`src/rtl/mips_pkg.sv`:
```
// Shared encodings for the multicycle MIPS controller: states, opcodes and
// datapath select codes.
package mips_pkg;

  typedef enum logic [3:0] {
    S_FETCH    = 4'd0,
    S_DECODE   = 4'd1,
    S_MEMADR   = 4'd2,
    S_MEMREAD  = 4'd3,
    S_MEMWB    = 4'd4,
    S_MEMWRITE = 4'd5,
    S_EXECUTE  = 4'd6,
    S_ALUWB    = 4'd7,
    S_BRANCH   = 4'd8,
    S_ADDIEX   = 4'd9,
    S_ADDIWB   = 4'd10,
    S_JUMP     = 4'd11
  } state_t;

  localparam logic [5:0] OP_RTYPE = 6'b000000;
  localparam logic [5:0] OP_LW    = 6'b100011;
  localparam logic [5:0] OP_SW    = 6'b101011;
  localparam logic [5:0] OP_BEQ   = 6'b000100;
  localparam logic [5:0] OP_ADDI  = 6'b001000;
  localparam logic [5:0] OP_J     = 6'b000010;

  localparam logic [1:0] ALUOP_ADD   = 2'b00;
  localparam logic [1:0] ALUOP_SUB   = 2'b01;
  localparam logic [1:0] ALUOP_FUNCT = 2'b10;

  localparam logic [1:0] SRCB_B      = 2'b00;
  localparam logic [1:0] SRCB_FOUR   = 2'b01;
  localparam logic [1:0] SRCB_IMM    = 2'b10;
  localparam logic [1:0] SRCB_IMMSH  = 2'b11;

  localparam logic [1:0] PCSRC_ALU    = 2'b00;
  localparam logic [1:0] PCSRC_ALUOUT = 2'b01;
  localparam logic [1:0] PCSRC_JUMP   = 2'b10;

  function automatic logic op_supported(input logic [5:0] op);
    return (op == OP_RTYPE) || (op == OP_LW) || (op == OP_SW) ||
           (op == OP_BEQ) || (op == OP_ADDI) || (op == OP_J);
  endfunction

endpackage

```
`src/rtl/mips_ctrl_outdec.sv`:
```
// Combinational state-to-outputs decoder for the multicycle MIPS controller.
// Moore outputs, with mem_ready/zero gating only where the handshake needs it.
module mips_ctrl_outdec
  import mips_pkg::*;
(
  input  logic [3:0] state_i,
  input  logic [5:0] opcode_i,
  input  logic       zero_i,
  input  logic       mem_ready_i,
  output logic       mem_req_o,
  output logic       mem_write_o,
  output logic       ir_write_o,
  output logic       pc_en_o,
  output logic       iord_o,
  output logic       alu_src_a_o,
  output logic [1:0] alu_src_b_o,
  output logic [1:0] alu_op_o,
  output logic [1:0] pc_src_o,
  output logic       reg_dst_o,
  output logic       mem_to_reg_o,
  output logic       reg_write_o,
  output logic       instr_done_o,
  output logic       illegal_op_o
);

  always_comb begin
    mem_req_o    = 1'b0;
    mem_write_o  = 1'b0;
    ir_write_o   = 1'b0;
    pc_en_o      = 1'b0;
    iord_o       = 1'b0;
    alu_src_a_o  = 1'b0;
    alu_src_b_o  = SRCB_B;
    alu_op_o     = ALUOP_ADD;
    pc_src_o     = PCSRC_ALU;
    reg_dst_o    = 1'b0;
    mem_to_reg_o = 1'b0;
    reg_write_o  = 1'b0;
    instr_done_o = 1'b0;
    illegal_op_o = 1'b0;
    case (state_i)
      S_FETCH: begin
        mem_req_o   = 1'b1;
        alu_src_b_o = SRCB_FOUR;
        ir_write_o  = mem_ready_i;
        pc_en_o     = mem_ready_i;
      end
      S_DECODE: begin
        // ALU computes PC+4 + (imm<<2) now so BRANCH can use ALUOut.
        alu_src_b_o = SRCB_IMMSH;
        if (!op_supported(opcode_i)) begin
          illegal_op_o = 1'b1;
          instr_done_o = 1'b1;
        end
      end
      S_MEMADR, S_ADDIEX: begin
        alu_src_a_o = 1'b1;
        alu_src_b_o = SRCB_IMM;
      end
      S_MEMREAD: begin
        mem_req_o = 1'b1;
        iord_o    = 1'b1;
      end
      S_MEMWB: begin
        mem_to_reg_o = 1'b1;
        reg_write_o  = 1'b1;
        instr_done_o = 1'b1;
      end
      S_MEMWRITE: begin
        mem_req_o    = 1'b1;
        mem_write_o  = 1'b1;
        iord_o       = 1'b1;
        instr_done_o = mem_ready_i;
      end
      S_EXECUTE: begin
        alu_src_a_o = 1'b1;
        alu_op_o    = ALUOP_FUNCT;
      end
      S_ALUWB: begin
        reg_dst_o    = 1'b1;
        reg_write_o  = 1'b1;
        instr_done_o = 1'b1;
      end
      S_BRANCH: begin
        alu_src_a_o  = 1'b1;
        alu_op_o     = ALUOP_SUB;
        pc_src_o     = PCSRC_ALUOUT;
        pc_en_o      = zero_i;
        instr_done_o = 1'b1;
      end
      S_ADDIWB: begin
        reg_write_o  = 1'b1;
        instr_done_o = 1'b1;
      end
      S_JUMP: begin
        pc_src_o     = PCSRC_JUMP;
        pc_en_o      = 1'b1;
        instr_done_o = 1'b1;
      end
      default: ;
    endcase
  end

endmodule

```
`src/rtl/mips_multicycle_ctrl.sv`:
```
// Main control FSM for the multicycle MIPS datapath: state register and
// next-state logic; outputs come from mips_ctrl_outdec, enables gated by reset.
module mips_multicycle_ctrl
  import mips_pkg::*;
(
  input  logic       clk,
  input  logic       rst_n,
  input  logic [5:0] opcode,
  input  logic       zero,
  input  logic       mem_ready,
  output logic       mem_req,
  output logic       mem_write,
  output logic       ir_write,
  output logic       pc_en,
  output logic       iord,
  output logic       alu_src_a,
  output logic [1:0] alu_src_b,
  output logic [1:0] Alu_op,
  output logic [1:0] pc_src,
  output logic       reg_dst,
  output logic       mem_to_reg,
  output logic       reg_write,
  output logic       instr_done,
  output logic       illegal_op,
  output logic [3:0] state
);

  state_t state_q, state_d;

  logic mem_req_raw, mem_write_raw, ir_write_raw, pc_en_raw;
  logic reg_write_raw, instr_done_raw, illegal_op_raw;

  always_ff @(posedge clk or negedge rst_n) begin
    if (!rst_n) state_q <= S_FETCH;
    else        state_q <= state_d;
  end

  always_comb begin
    state_d = S_FETCH;
    case (state_q)
      S_FETCH:    state_d = mem_ready ? S_DECODE : S_FETCH;
      S_DECODE: begin
        case (opcode)
          OP_LW, OP_SW: state_d = S_MEMADR;
          OP_RTYPE:     state_d = S_EXECUTE;
          OP_BEQ:       state_d = S_BRANCH;
          OP_ADDI:      state_d = S_ADDIEX;
          OP_J:         state_d = S_JUMP;
          default:      state_d = S_FETCH;
        endcase
      end
      S_MEMADR: begin
        if (opcode == OP_LW)      state_d = S_MEMREAD;
        else if (opcode == OP_SW) state_d = S_MEMWRITE;
        else                      state_d = S_FETCH;
      end
      S_MEMREAD:  state_d = mem_ready ? S_MEMWB : S_MEMREAD;
      S_MEMWRITE: state_d = mem_ready ? S_FETCH : S_MEMWRITE;
      S_EXECUTE:  state_d = S_ALUWB;
      S_ADDIEX:   state_d = S_ADDIWB;
      default:    state_d = S_FETCH;
    endcase
  end

  mips_ctrl_outdec u_outdec (
    .state_i      (state_q),
    .opcode_i     (opcode),
    .zero_i       (zero),
    .mem_ready_i  (mem_ready),
    .mem_req_o    (mem_req_raw),
    .mem_write_o  (mem_write_raw),
    .ir_write_o   (ir_write_raw),
    .pc_en_o      (pc_en_raw),
    .iord_o       (iord),
    .alu_src_a_o  (alu_src_a),
    .alu_src_b_o  (alu_src_b),
    .alu_op_o     (Alu_op),
    .pc_src_o     (pc_src),
    .reg_dst_o    (reg_dst),
    .mem_to_reg_o (mem_to_reg),
    .reg_write_o  (reg_write_raw),
    .instr_done_o (instr_done_raw),
    .illegal_op_o (illegal_op_raw)
  );

  // Gate enables combinationally so nothing writes after rst_n falls.
  assign mem_req    = rst_n & mem_req_raw;
  assign mem_write  = rst_n & mem_write_raw;
  assign ir_write   = rst_n & ir_write_raw;
  assign pc_en      = rst_n & pc_en_raw;
  assign reg_write  = rst_n & reg_write_raw;
  assign instr_done = rst_n & instr_done_raw;
  assign illegal_op = rst_n & illegal_op_raw;
  assign state      = state_q;

endmodule

```
`config.mk`:
```
export PLATFORM = ihp-sg13g2
export DESIGN_NAME = mips_multicycle_ctrl
export DESIGN_NICKNAME = d
export VERILOG_FILES = /design/src/rtl/mips_pkg.sv /design/src/rtl/mips_ctrl_outdec.sv /design/src/rtl/mips_multicycle_ctrl.sv
export SDC_FILE = /design/constraint.sdc
export NUM_CORES = 1
export LEC_CHECK = 0
export BUFFER_PORTS_ARGS = -buffer_cell sg13g2_buf_2
export CORE_AREA = 18 18 81 84
export CTS_CLUSTER_DIAMETER = 120
export DETAILED_ROUTE_END_ITERATION = 8
export DIE_AREA = 0 0 99 102
export GPL_TIMING_DRIVEN = 0
export SLEW_MARGIN = 20
export SYNTH_ARGS = -nofsm -noshare
export SYNTH_HDL_FRONTEND = slang
export SYNTH_SLANG_ARGS = --single-unit
```
`constraint.sdc`:
```
create_clock -name clk -period 1 [get_ports clk]
set_clock_uncertainty 0.15 [all_clocks]
set_input_delay 0.15 -clock clk [delete_from_list [all_inputs] [get_ports clk]]
set_output_delay 0.15 -clock clk [all_outputs]
set_load 0.05 [all_outputs]
```
== Yosys cells after proc, flatten, opt, wreduce, memory -nomap -nowiden ==
Index checks and enable logic that the tools add are counted.

* Register bits after elaboration: 4
* Input port bits: 10
* Word-level logic and storage cells: 60

* Equality and inequality tests: 16
* Mux-type cells: 22
* Bitwise gates (word level): 7
* Reduce and logical (&&, ||, !) cells: 14

{| class="wikitable"
|+ Operators by type and width
! kind !! count
|-
| 4-bit one-hot mux with 7 select lines || 1
|-
| 4-bit one-hot mux with 5 select lines || 1
|-
| 4-bit by 3-bit == test with 1-bit output, second input constant || 4
|-
| 4-bit == test, second input constant || 4
|-
| 6-bit == test, second input constant || 2
|-
| 3-bit two-way mux || 4
|-
| 1-bit two-way mux || 11
|-
| 4-bit by 2-bit == test with 1-bit output, second input constant || 2
|-
| 2-bit one-hot mux with 2 select lines || 2
|-
| 1-bit bitwise AND || 7
|-
| 6-bit by 2-bit == test with 1-bit output, second input constant || 1
|-
| 6-bit by 3-bit == test with 1-bit output, second input constant || 1
|-
| 6-bit by 4-bit == test with 1-bit output, second input constant || 1
|-
| 6-bit zero test || 1
|-
| 1-bit one-hot mux with 3 select lines || 2
|-
| 2-bit one-hot mux with 3 select lines || 1
|-
| 2-bit OR reduction || 3
|-
| 3-bit OR reduction || 2
|-
| 1-bit logical OR || 5
|-
| 5-bit OR reduction || 1
|-
| 4-bit by 1-bit == test with 1-bit output, second input constant || 1
|-
| 4-bit zero test || 1
|-
| 4-bit OR reduction || 1
|}

== Longest topological paths before layout ==
Gate-level depths: netlist of the first run.

* Depth in word-level cells: 9
* Depth in mapped cells: 5

== Cells and area by module ==
A second synthesis of the first run with hierarchy kept.

* Cells, all modules: 96
* Area, all modules: 1063.1 um^2

{| class="wikitable"
|+ Modules (own cells, without submodules)
! module !! instances !! cells an instance !! area each (um^2) !! sequential area each (um^2)
|-
| mips_multicycle_ctrl || 1 || 51 || 673.1 || 196.0
|-
| mips_ctrl_outdec || 1 || 45 || 390.0 || 0.0
|}

== Worst setup path before layout of the first run ==
OpenSTA, ideal clock, no wires.

* Path type: flip-flop to output port
* Start point: register state_q[0] (netlist: state[0])
* End point: output port instr_done
* Data arrival time: 1.334 ns
* Required time: 0.700 ns
* Slack: -0.634 ns
* Stages on the path, launching flop included: 5
* Cell sequence: dfrbpq_1 > nor2b_1 > nand2_1 > nor4_2 > or2_1

* Word-level cells in the longest chain between the ends: 4
* Elaborated cells between the ends (all ways): 10

{| class="wikitable"
|+ Ends and longest elaborated chain
! what !! line !! source
|-
| start: declaration || mips_multicycle_ctrl.sv:28 || <nowiki>state_t state_q, state_d;</nowiki>
|-
| start signal: assignment || mips_multicycle_ctrl.sv:35 || <nowiki>else state_q <= state_d;</nowiki>
|-
| 4-bit by 3-bit == test with 1-bit output or 4-bit == test (tied branches) || mips_ctrl_outdec.sv:41 || <nowiki>case (state_i)</nowiki>
|-
| 5-bit OR reduction (no line) || - ||
|-
| 1-bit one-hot mux with 3 select lines (*) || mips_ctrl_outdec.sv:41 ||
|-
| 1-bit bitwise AND (*) || mips_multicycle_ctrl.sv:92 || <nowiki>assign instr_done = rst_n & instr_done_raw;</nowiki>
|-
| end: declaration || mips_multicycle_ctrl.sv:23 || <nowiki>output logic instr_done,</nowiki>
|}

Every way passes the cells marked *; elsewhere a longest branch is shown, timed or not.

== Final worst setup path of the first run ==
* Start point: register state_q[0] (netlist: state[0])
* End point: output port pc_en

* Word-level cells in the longest chain between the ends: 3
* Elaborated cells between the ends (all ways): 5

{| class="wikitable"
|+ Ends and longest elaborated chain
! what !! line !! source
|-
| 4-bit == test or 4-bit zero test (tied branches) || mips_ctrl_outdec.sv:41 ||
|-
| 1-bit one-hot mux with 3 select lines (*) || mips_ctrl_outdec.sv:41 ||
|-
| 1-bit bitwise AND (*) || mips_multicycle_ctrl.sv:90 || <nowiki>assign pc_en = rst_n & pc_en_raw;</nowiki>
|-
| end: declaration || mips_multicycle_ctrl.sv:14 || <nowiki>output logic pc_en,</nowiki>
|}

Marks and branches as above.

==> run metrics, run 1 <==
largest net degree at the start of global routing=9; total number of vias=953; hold_sp=opcode[3]; later-pin clock latency in the skew report=0.14 ns; crit path kind=reg2out; Core Box Area=0.00401 mm2; H-tree depth=1; Power Total=796 uW; Seq. cell area=203 um2; flops & latches, synth=4; Warnings, synthesis=1; critical path launch point type=flip-flop; vias in the first global route=827; area leader, netlist=dfrbpq_1; number of setup violations in the final report=21; failing checks=setup timing; CTS clk-pin slew, worst paths=0.04 ns; DRT Wirelength=4.28 mm; max-fanout violation count=0; top post-synthesis cells by area=dfrbpq_1 (18%), o21ai_1 (7.5%), nor2_1 (6.7%); # rows=17; CP Max Fanout=8; Cells after Synth=88; Die X=99 um; Initial DRC Count=112; IO buf count=30; NumNets Final=174; RSZ-0062 raised after global routing=yes; grt total ovfl=0; Final WS setup=-0.346 ns; Tap Count=0; Seq/Total Area, Yosys=18.0%; Synth top area share=18.0%; Metal3 WL=1.67 mm; deepest clock path buffer count=2; Simple-Gate Fraction of Synth Area=46.8%; R2R Path Start=state[0]; Syn Area/Cell=12.4 um2; VDD IR max=1.85 mV; Hold WC Path Type=in2reg; area of the multi-input gates=826 um2; fmax=0.743 GHz; relative slew slack=92.0%; post-synthesis net count=98; CTS tree=done; initial antenna violation count=0; area growth from synthesis to layout=103%; Die Height=102 um; PwrDens=359 mW/mm2; final std cells w/o fill=162; largest family of logic cells by synthesized area=simple AND/OR/NAND/NOR gates; CP Data Required Time=0.70 ns; share of cells above drive strength 1=52.5%; minimum clock period=1.35 ns; Slew Viols, Final=0; CTS Buf Count=3; first-pass GRT wire length=5.84 mm; ANT cells=0; placer congestion estimate=0.528; root buffer cell=buf_2; max_cap viols=0; crit end category=output port; crit share post-route=135%; drt wl/cell=26.4 um; Total Die Area=0.0101 mm2; Compound-Gate Fraction of Synth Area=16.1%; Placed Cells=123; CTS sink count=4; Filler cells=216; Metal4 wire length=411 um; post-synthesis mux area share=3.33%; Metal2 WL=2.20 mm; IO Count=31; GRT Resource Usage Total=5.28%; Static Leakage=0.141 uW; XOR/XNOR share of the synthesized area=2.66%; Worst Path Arrival=1.05 ns; DRT Pass-1 Iters=4; Routed Antenna Nets=0; Synth cell types=29; worst slew pin tran=0.202 ns; status=finished, violations left; vias per inst=5.88; DP HPWL=2.48 mm; area of the mapped netlist=0.00109 mm2; crit path from=state[0]; initial core utilization=27.2%; DRC viols=0; max reg flops=4; Fin Hold WS=0.0519 ns; pre-CTS setup slack=-0.414 ns; Final Hold Viols=0
-- placed cells by master (no fill, tap or decap), types with 5 or more instances in the layout --
master	synthesis	layout
nor3_2	3	5
inv_1	7	6
buf_4	2	5
buf_8	1	21
buf_1	1	28
o21ai_1	9	9
nor2_1	10	5
nor2_2	1	6
buf_2	0	21
nand2_1	8	5
-- worst max-delay path, cell delays in order, from the launching register on --
cell and delay [ns]:
dfrbpq_2 0.20, buf_8 0.08, buf_16 0.07, nor2_2 0.10, nand3_1 0.13, nor2_2 0.11
or2_2 0.11, buf_8 0.09
-- layout make-up --
class,instances,share of cell area (%)
timing repair buffer,72,46.5
clock buffer,3,1.23
inverter,7,1.97
buffer,4,3.85
sequential,4,9.17
multi-input combinational,72,37.3
-- logic make-up (layout without fill, tap and decap cells) --
| group | Yosys count | in the layout |
|---|---|---|
| flops | 4 | 4 |
| simple gates | 51 | 51 |
| xor+xnor | 2 | 2 |
| buf+inv | 12 | 86 |
| compound gates | 17 | 17 |
| mux | 2 | 2 |
-- power breakdown --
part | internal [uW] | switching, uW
sequential | 231 | 7.80
clock | 58.6 | 44.2
combinational | 230 | 224
-- cells in the mapped netlist (all sizes together) --
master	n
nor2	11
o21ai	9
nand2	8
inv	7
nand2b	6
nor2b	6
buf	5
nor3	5
and2	4
dfrbpq	4
a221oi	3
a22oi	3
or2	3
a21oi	2
and4	2
mux2	2
nor4	2
and3	1
nand3	1
nand3b	1
nand4	1
xnor2	1
xor2	1
-- worst paths after layout --
check / slack [ns] / cells after the start / end
max: -0.35 / 7 / pc_en
min: 0.05 / 2 / state[1]
max reg2reg: -0.13 / 7 / state[2]
min reg2reg: 0.34 / 3 / state[0]
max in group asynchronous: 0.40 / 2 / state[3]
min in group asynchronous: 0.27 / 2 / state[0]
-- through the flow --
step / setup TNS [ns] / util (%) / area [um2]
2_1_floorplan: -2.91 / - / 1170
3_3_place_gp: -1.15 / 36.0 / 1440
3_5_place_dp: -4.54 / 36.9 / 1480
4_1_cts: -3.28 / 49.9 / 2000
5_1_grt: -5.65 / 55.2 / 2220
6_report: -4.42 / 55.2 / 2220
-- per-layer routing --
metal,global-route usage (%),vias up,part of all wire (%)
Metal3,7.25,75,39
Metal5,0,-,0
Metal2,14.4,427,51
Metal4,0.188,0,9.6
Metal1,-,451,-
-- what timing repair did --
item,4_1_cts,5_1_grt
pin swaps,11,11
setup buffers,24,16
endpoints found under the setup margin,21,21
hold buffers,0,0
gates resized for setup,52,12
(Power assumes the default switching activity.)
==> run 2, diff against run 1 <==
CORE_AREA = 24 24 87 90   (was 18 18 81 84)
DIE_AREA = 0 0 111 114   (was 0 0 99 102)
HOLD_SLACK_MARGIN = 0.12   (was unset)
SYNTH_HIERARCHICAL = 1   (was unset)
==> run 2 against run 1 <==
  * The flow still finishes with violations (setup timing)
  * Critical path depth increased by 1
  * Core utilization up 12 points
  * Global-route usage down 0.66 points
  * Clock power shrank 6%
  * Worst setup slack worse by 0.019 ns
  * Critical endpoint unchanged
==> run metrics, run 2 <==
flops & latches, synth=4; Slew Viols, Final=0; Clk pwr share=10.0%; deepest clock path buffer count=2; Static Leakage=0.120 uW; DRC viols=0; most frequent CP cell=buf_8; commonest cells in the netlist=nor2_1 (13), and2_1 (9), nor2b_1 (9), o21ai_1 (9), nand2b_1 (7); later-pin clock latency in the skew report=0.13 ns; crit end category=output port; area growth from synthesis to layout=140%; Sequential Power Share=25.0%; GRT Resource Usage Total=4.62%; Die X=111 um; Warnings, synthesis=4; hold_sp=opcode[4]; grt total ovfl=0; minimum clock period=1.37 ns; Worst Path Arrival=1.07 ns; max reg flops=4; placer congestion estimate=0.533; Net Sw Frac=35.1%; total number of vias=1014; ANT cells=0; CTS tree=done; crit path from=state[1]; vias in the first global route=947; failing checks=setup timing; Hold WC Path Type=in2reg; Filler cells=170; most frequent cell after synthesis=nor2_1; CP Data Required Time=0.70 ns; Final WS setup=-0.365 ns; PwrDens=378 mW/mm2; share of cells above drive strength 1=57.3%; Combinational Power Share=65.0%; Compound-Gate Fraction of Synth Area=20.3%; critical path launch point type=flip-flop; max_cap viols=0; CP cell instances=buf_8 -> buf_16 -> or2_1 -> o21ai_1 -> a22oi_1 -> nor2_1 -> and2_2 -> buf_8; Tap Count=0; DRT Wirelength=4.65 mm; first-pass GRT wire length=6.34 mm; Total Die Area=0.0127 mm2; crit-path leading delay family=simple AND/OR/NAND/NOR gates; IO Count=31; relative slew slack=91.4%; Initial DRC Count=93; top post-synthesis cells by area=dfrbpq_1 (18%), nor2_1 (8.9%), and2_1 (7.7%); Synth top area share=18.4%; Metal3 WL=1.57 mm; Die Height=114 um; Power Total=968 uW; commonest non-fill, non-tap cells in the layout=buf_8 (31), buf_1 (18), buf_2 (17); number of setup violations in the final report=23; Core Box Area=0.00380 mm2; crit path kind=reg2out; CP Max Fanout=3; Fin Hold WS=0.131 ns; VDD IR max=3.12 mV; H-tree depth=1; # rows=16; CP max stage cell=dfrbpq_2; Sw Pwr=340 uW; root buffer cell=buf_2; Metal4 wire length=168 um; max-fanout violation count=0; CTS clk-pin slew, worst paths=0.03 ns; drt wl/cell=27.2 um; XOR/XNOR share of the synthesized area=2.73%; post-synthesis net count=106; initial antenna violation count=0; largest family of logic cells by synthesized area=simple AND/OR/NAND/NOR gates; R2R Path Start=state[1]; NumNets Final=183; P_int=628 uW; area of the mapped netlist=0.00106 mm2; Synth cell types=25; post-synthesis mux area share=1.88%; initial core utilization=28.0%; commonest non-fill, non-tap cell in the layout=buf_8; Simple-Gate Fraction of Synth Area=52.9%; Routed Antenna Nets=0; fmax=0.733 GHz; Worst Path Buf+Inv=3; crit share post-route=137%; worst slew pin tran=0.215 ns; Seq/Total Area, Yosys=18.4%; Metal2 WL=2.91 mm; DP HPWL=2.68 mm; area leader, netlist=dfrbpq_1; Syn Area/Cell=11.1 um2; DRT Pass-1 Iters=4; vias per inst=5.93; Cells after Synth=96; Top FF cell, synth=dfrbpq_1; CTS sink count=4; CTS Buf Count=3; IO buf count=30; Final Hold Viols=0; RSZ-0062 raised after global routing=yes; slowest stage delay, CP=0.19 ns; largest net degree at the start of global routing=9; status=finished, violations left
run 2: power groups by stage:
stage	Combinational (uW)	Sequential (uW)	Clock, uW
final	629	242	97.1
after global routing	660	242	104
after CTS	521	241	95.8
after detailed placement	349	242	0
after global placement	306	267	0
after floorplan	205	279	0
run 2: layout make-up:
cell class                      count  area (um2)  area share [%]
Clock buffer                        3        27.2            1.06
Sequential cell                     4         203            7.95
Timing Repair Buffer               72        1330            52.0
Inverter                            6        36.3            1.42
Multi-Input combinational cell     85         938            36.7
Buffer                              1        23.6           0.923
run 2: logic make-up (layout without fill, tap and decap cells):
group	after synthesis	after routing
xor+xnor	2	2
buf+inv	7	82
flops	4	4
simple gates	61	61
compound gates	21	21
mux	1	1
run 2: metal layers:
layer	GRT usage [%]	up-vias	part of all wire (%)
Metal3	5.66	35	34
Metal4	0.386	0	3.6
Metal1	-	489	-
Metal2	13.6	490	63
Metal5	0	-	0
run 2: worst paths after layout:
| check | endpoint | slack [ns] | cells after the start |
|---|---|---|---|
| max | pc_en | -0.37 | 8 |
| min | state[0] | 0.13 | 4 |
| max reg2reg | state[2] | -0.12 | 7 |
| min reg2reg | state[3] | 0.30 | 3 |
| max in group asynchronous | state[3] | 0.36 | 2 |
| min in group asynchronous | state[1] | 0.32 | 2 |
run 2: worst min-delay path: stages:
cell and delay, ns:
buf_2 0.07, nor3_2 0.06, nand4_1 0.05, o21ai_1 0.04
run 2: what timing repair did:
item,4_1_cts,5_1_grt
setup endpoints to repair,24,23
hold buffers,1,0
pin swaps,21,19
gates resized for setup,76,35
setup buffers,25,13
endpoints found under the hold margin,2,0
run 2: metrics by stage:
| step | setup slack [ns] | setup TNS (ns) | instances | utilization [%] | cell area (um2) |
|---|---|---|---|---|---|
| after floorplan | -0.364 | -1.82 | 96 | - | 1130 |
| after detailed placement | -0.479 | -5.01 | 135 | 38.6 | 1470 |
| after CTS | -0.321 | -3.93 | 163 | 58.3 | 2220 |
| after global routing | -0.393 | -5.69 | 171 | 67.2 | 2560 |
| after global placement | -0.263 | -1.60 | 126 | 36.9 | 1400 |
| final | -0.365 | -4.63 | 171 | 67.2 | 2560 |
==> run 3, diff against run 2 <==
REMOVE_ABC_BUFFERS = 1   (was unset)
==> run 3 against run 2 <==
  * The run still ends with setup timing unresolved
  * Power increased by 5.2%
  * Worst setup slack got worse by 0.070 ns
  * Combinational power increased by 6.7%
  * Clock power rose by 8%
  * Die area did not move
  * Non-clock buffer count fell by 3
  * Critical path depth is the same
  * Sequential share of layout area up 0.73 points
  * Critical endpoint unchanged
  * Largest cell class unchanged
==> run metrics, run 3 (same netlist as run 2, synthesis figures left out) <==
Slew Viols, Final=0; pre-CTS setup slack=-0.468 ns; minimum clock period=1.43 ns; commonest non-fill, non-tap cell in the layout=buf_8; later-pin clock latency in the skew report=0.14 ns; hold path cells=3; final std cells w/o fill=168; Placed Cells=134; largest net degree at the start of global routing=9; H-tree depth=1; VDD IR max=2.13 mV; root buffer cell=buf_2; CP cell instances=buf_8 -> buf_16 -> or2_1 -> o21ai_1 -> a22oi_1 -> nor2_1 -> and2_1 -> buf_8; crit share post-route=143%; Fin Hold WS=0.131 ns; Routed Antenna Nets=0; CP max stage cell=dfrbpq_2; DRT Pass-1 Iters=4; first-pass GRT wire length=6.26 mm; CP Data Required Time=0.70 ns; grt total ovfl=0; number of setup violations in the final report=23; Core Box Area=0.00380 mm2; CTS sink count=4; critical path launch point type=flip-flop; DRT Wirelength=4.69 mm; Hold WC Path Type=in2reg; area growth from synthesis to layout=120%; fin util=61.5%; GRT Resource Usage Total=4.60%; ANT cells=0; Filler cells=189; crit-path leading delay family=simple AND/OR/NAND/NOR gates; slowest stage delay, CP=0.20 ns; NumNets Final=180; CTS Buf Count=3; max-fanout violation count=0; drt wl/cell=27.9 um; DP HPWL=2.74 mm; fmax=0.697 GHz; Total Die Area=0.0127 mm2; share of cells above drive strength 1=50.0%; area of the multi-input gates=904 um2; failing checks=setup timing; DRC viols=0; placer congestion estimate=0.518; CTS clk-pin slew, worst paths=0.03 ns; Final Hold Viols=0; deepest clock path buffer count=2; crit path kind=reg2out; relative slew slack=91.5%; max_cap viols=0; Worst Path Buf+Inv=3; commonest non-fill, non-tap cells in the layout=buf_8 (24), buf_2 (21), buf_1 (17); crit end category=output port; # rows=16; FF-to-FF path depth=9; most frequent CP cell=buf_8; Worst path depth=8; Static Leakage=0.125 uW; CP Max Fanout=2; max reg flops=4; Die Height=114 um; PwrDens=435 mW/mm2; IO buf count=30; CTS tree=done; vias per inst=6.24; status=finished, violations left; Tap Count=0; initial antenna violation count=0; total number of vias=1048; initial core utilization=28.0%; Worst Path Arrival=1.13 ns; RSZ-0062 raised after global routing=yes; Initial DRC Count=155; IO Count=31; Final WS setup=-0.435 ns; Seq. cell area=203 um2; worst slew pin tran=0.213 ns; vias in the first global route=911; Die X=111 um
## run 3: cell types whose count changed in the layout (fill, tap and decap cells not counted), moves of 2 or more
| cell | delta |
|---|---|
| and2_2 | -7 |
| buf_8 | -7 |
| buf_16 | -2 |
| and2_1 | +7 |
| nand2b_1 | +2 |
| buf_4 | +2 |
| buf_2 | +4 |
| nand2b_2 | -2 |
## run 3: cell type report
cell class,instances,share of cell area [%]
Inverter,6,1.55
Multi-Input combinational cell,85,38.6
Sequential cell,4,8.68
Timing Repair Buffer,70,50.0
Clock buffer,3,1.16
## run 3: final timing paths
check,start,endpoint,slack [ns]
setup / recovery,state[0],pc_en,-0.43
hold / removal,opcode[3],state[2],0.13
setup reg to reg,state[0],state[1],-0.29
hold reg to reg,state[3],state[3],0.33
max in group asynchronous,rst_n,state[2],0.21
min in group asynchronous,rst_n,state[0],0.23
## run 3: per-layer routing
metal   up-vias  global-route usage [%]  routed length (um)
Metal4        0                   0.656                 770
Metal1      483                       -                   -
Metal3       90                    5.12                1410
Metal5        -                       0                   0
Metal2      475                    14.0                2510
## run 3: report_power, final
group,internal (uW),switching [uW]
Clock,58.6,46.6
Sequential,234,7.08
Combinational,369,302
## run 3: what timing repair did
item                                    in CTS  in global routing
hold buffers                                 2                  0
endpoints found under the hold margin        4                  0
resized for setup                           80                 25
pin swaps                                   16                 11
setup buffers                               27                  6
endpoints found under the setup margin      25                 24
## run 3: worst min-delay path, stage by stage
cell and delay (ns):
buf_2 0.09, nand3_1 0.05, nand3_1 0.08
## run 3: per-stage QoR
| step | power [uW] | area (um2) | setup TNS (ns) |
|---|---|---|---|
| global placement | 556 | 1330 | -3.03 |
| detailed placement | 575 | 1390 | -5.96 |
| floorplan | 468 | 1060 | -6.48 |
| CTS | 879 | 2100 | -4.59 |
| global route | 1060 | 2340 | -6.90 |
| finish | 1020 | 2340 | -5.62 |
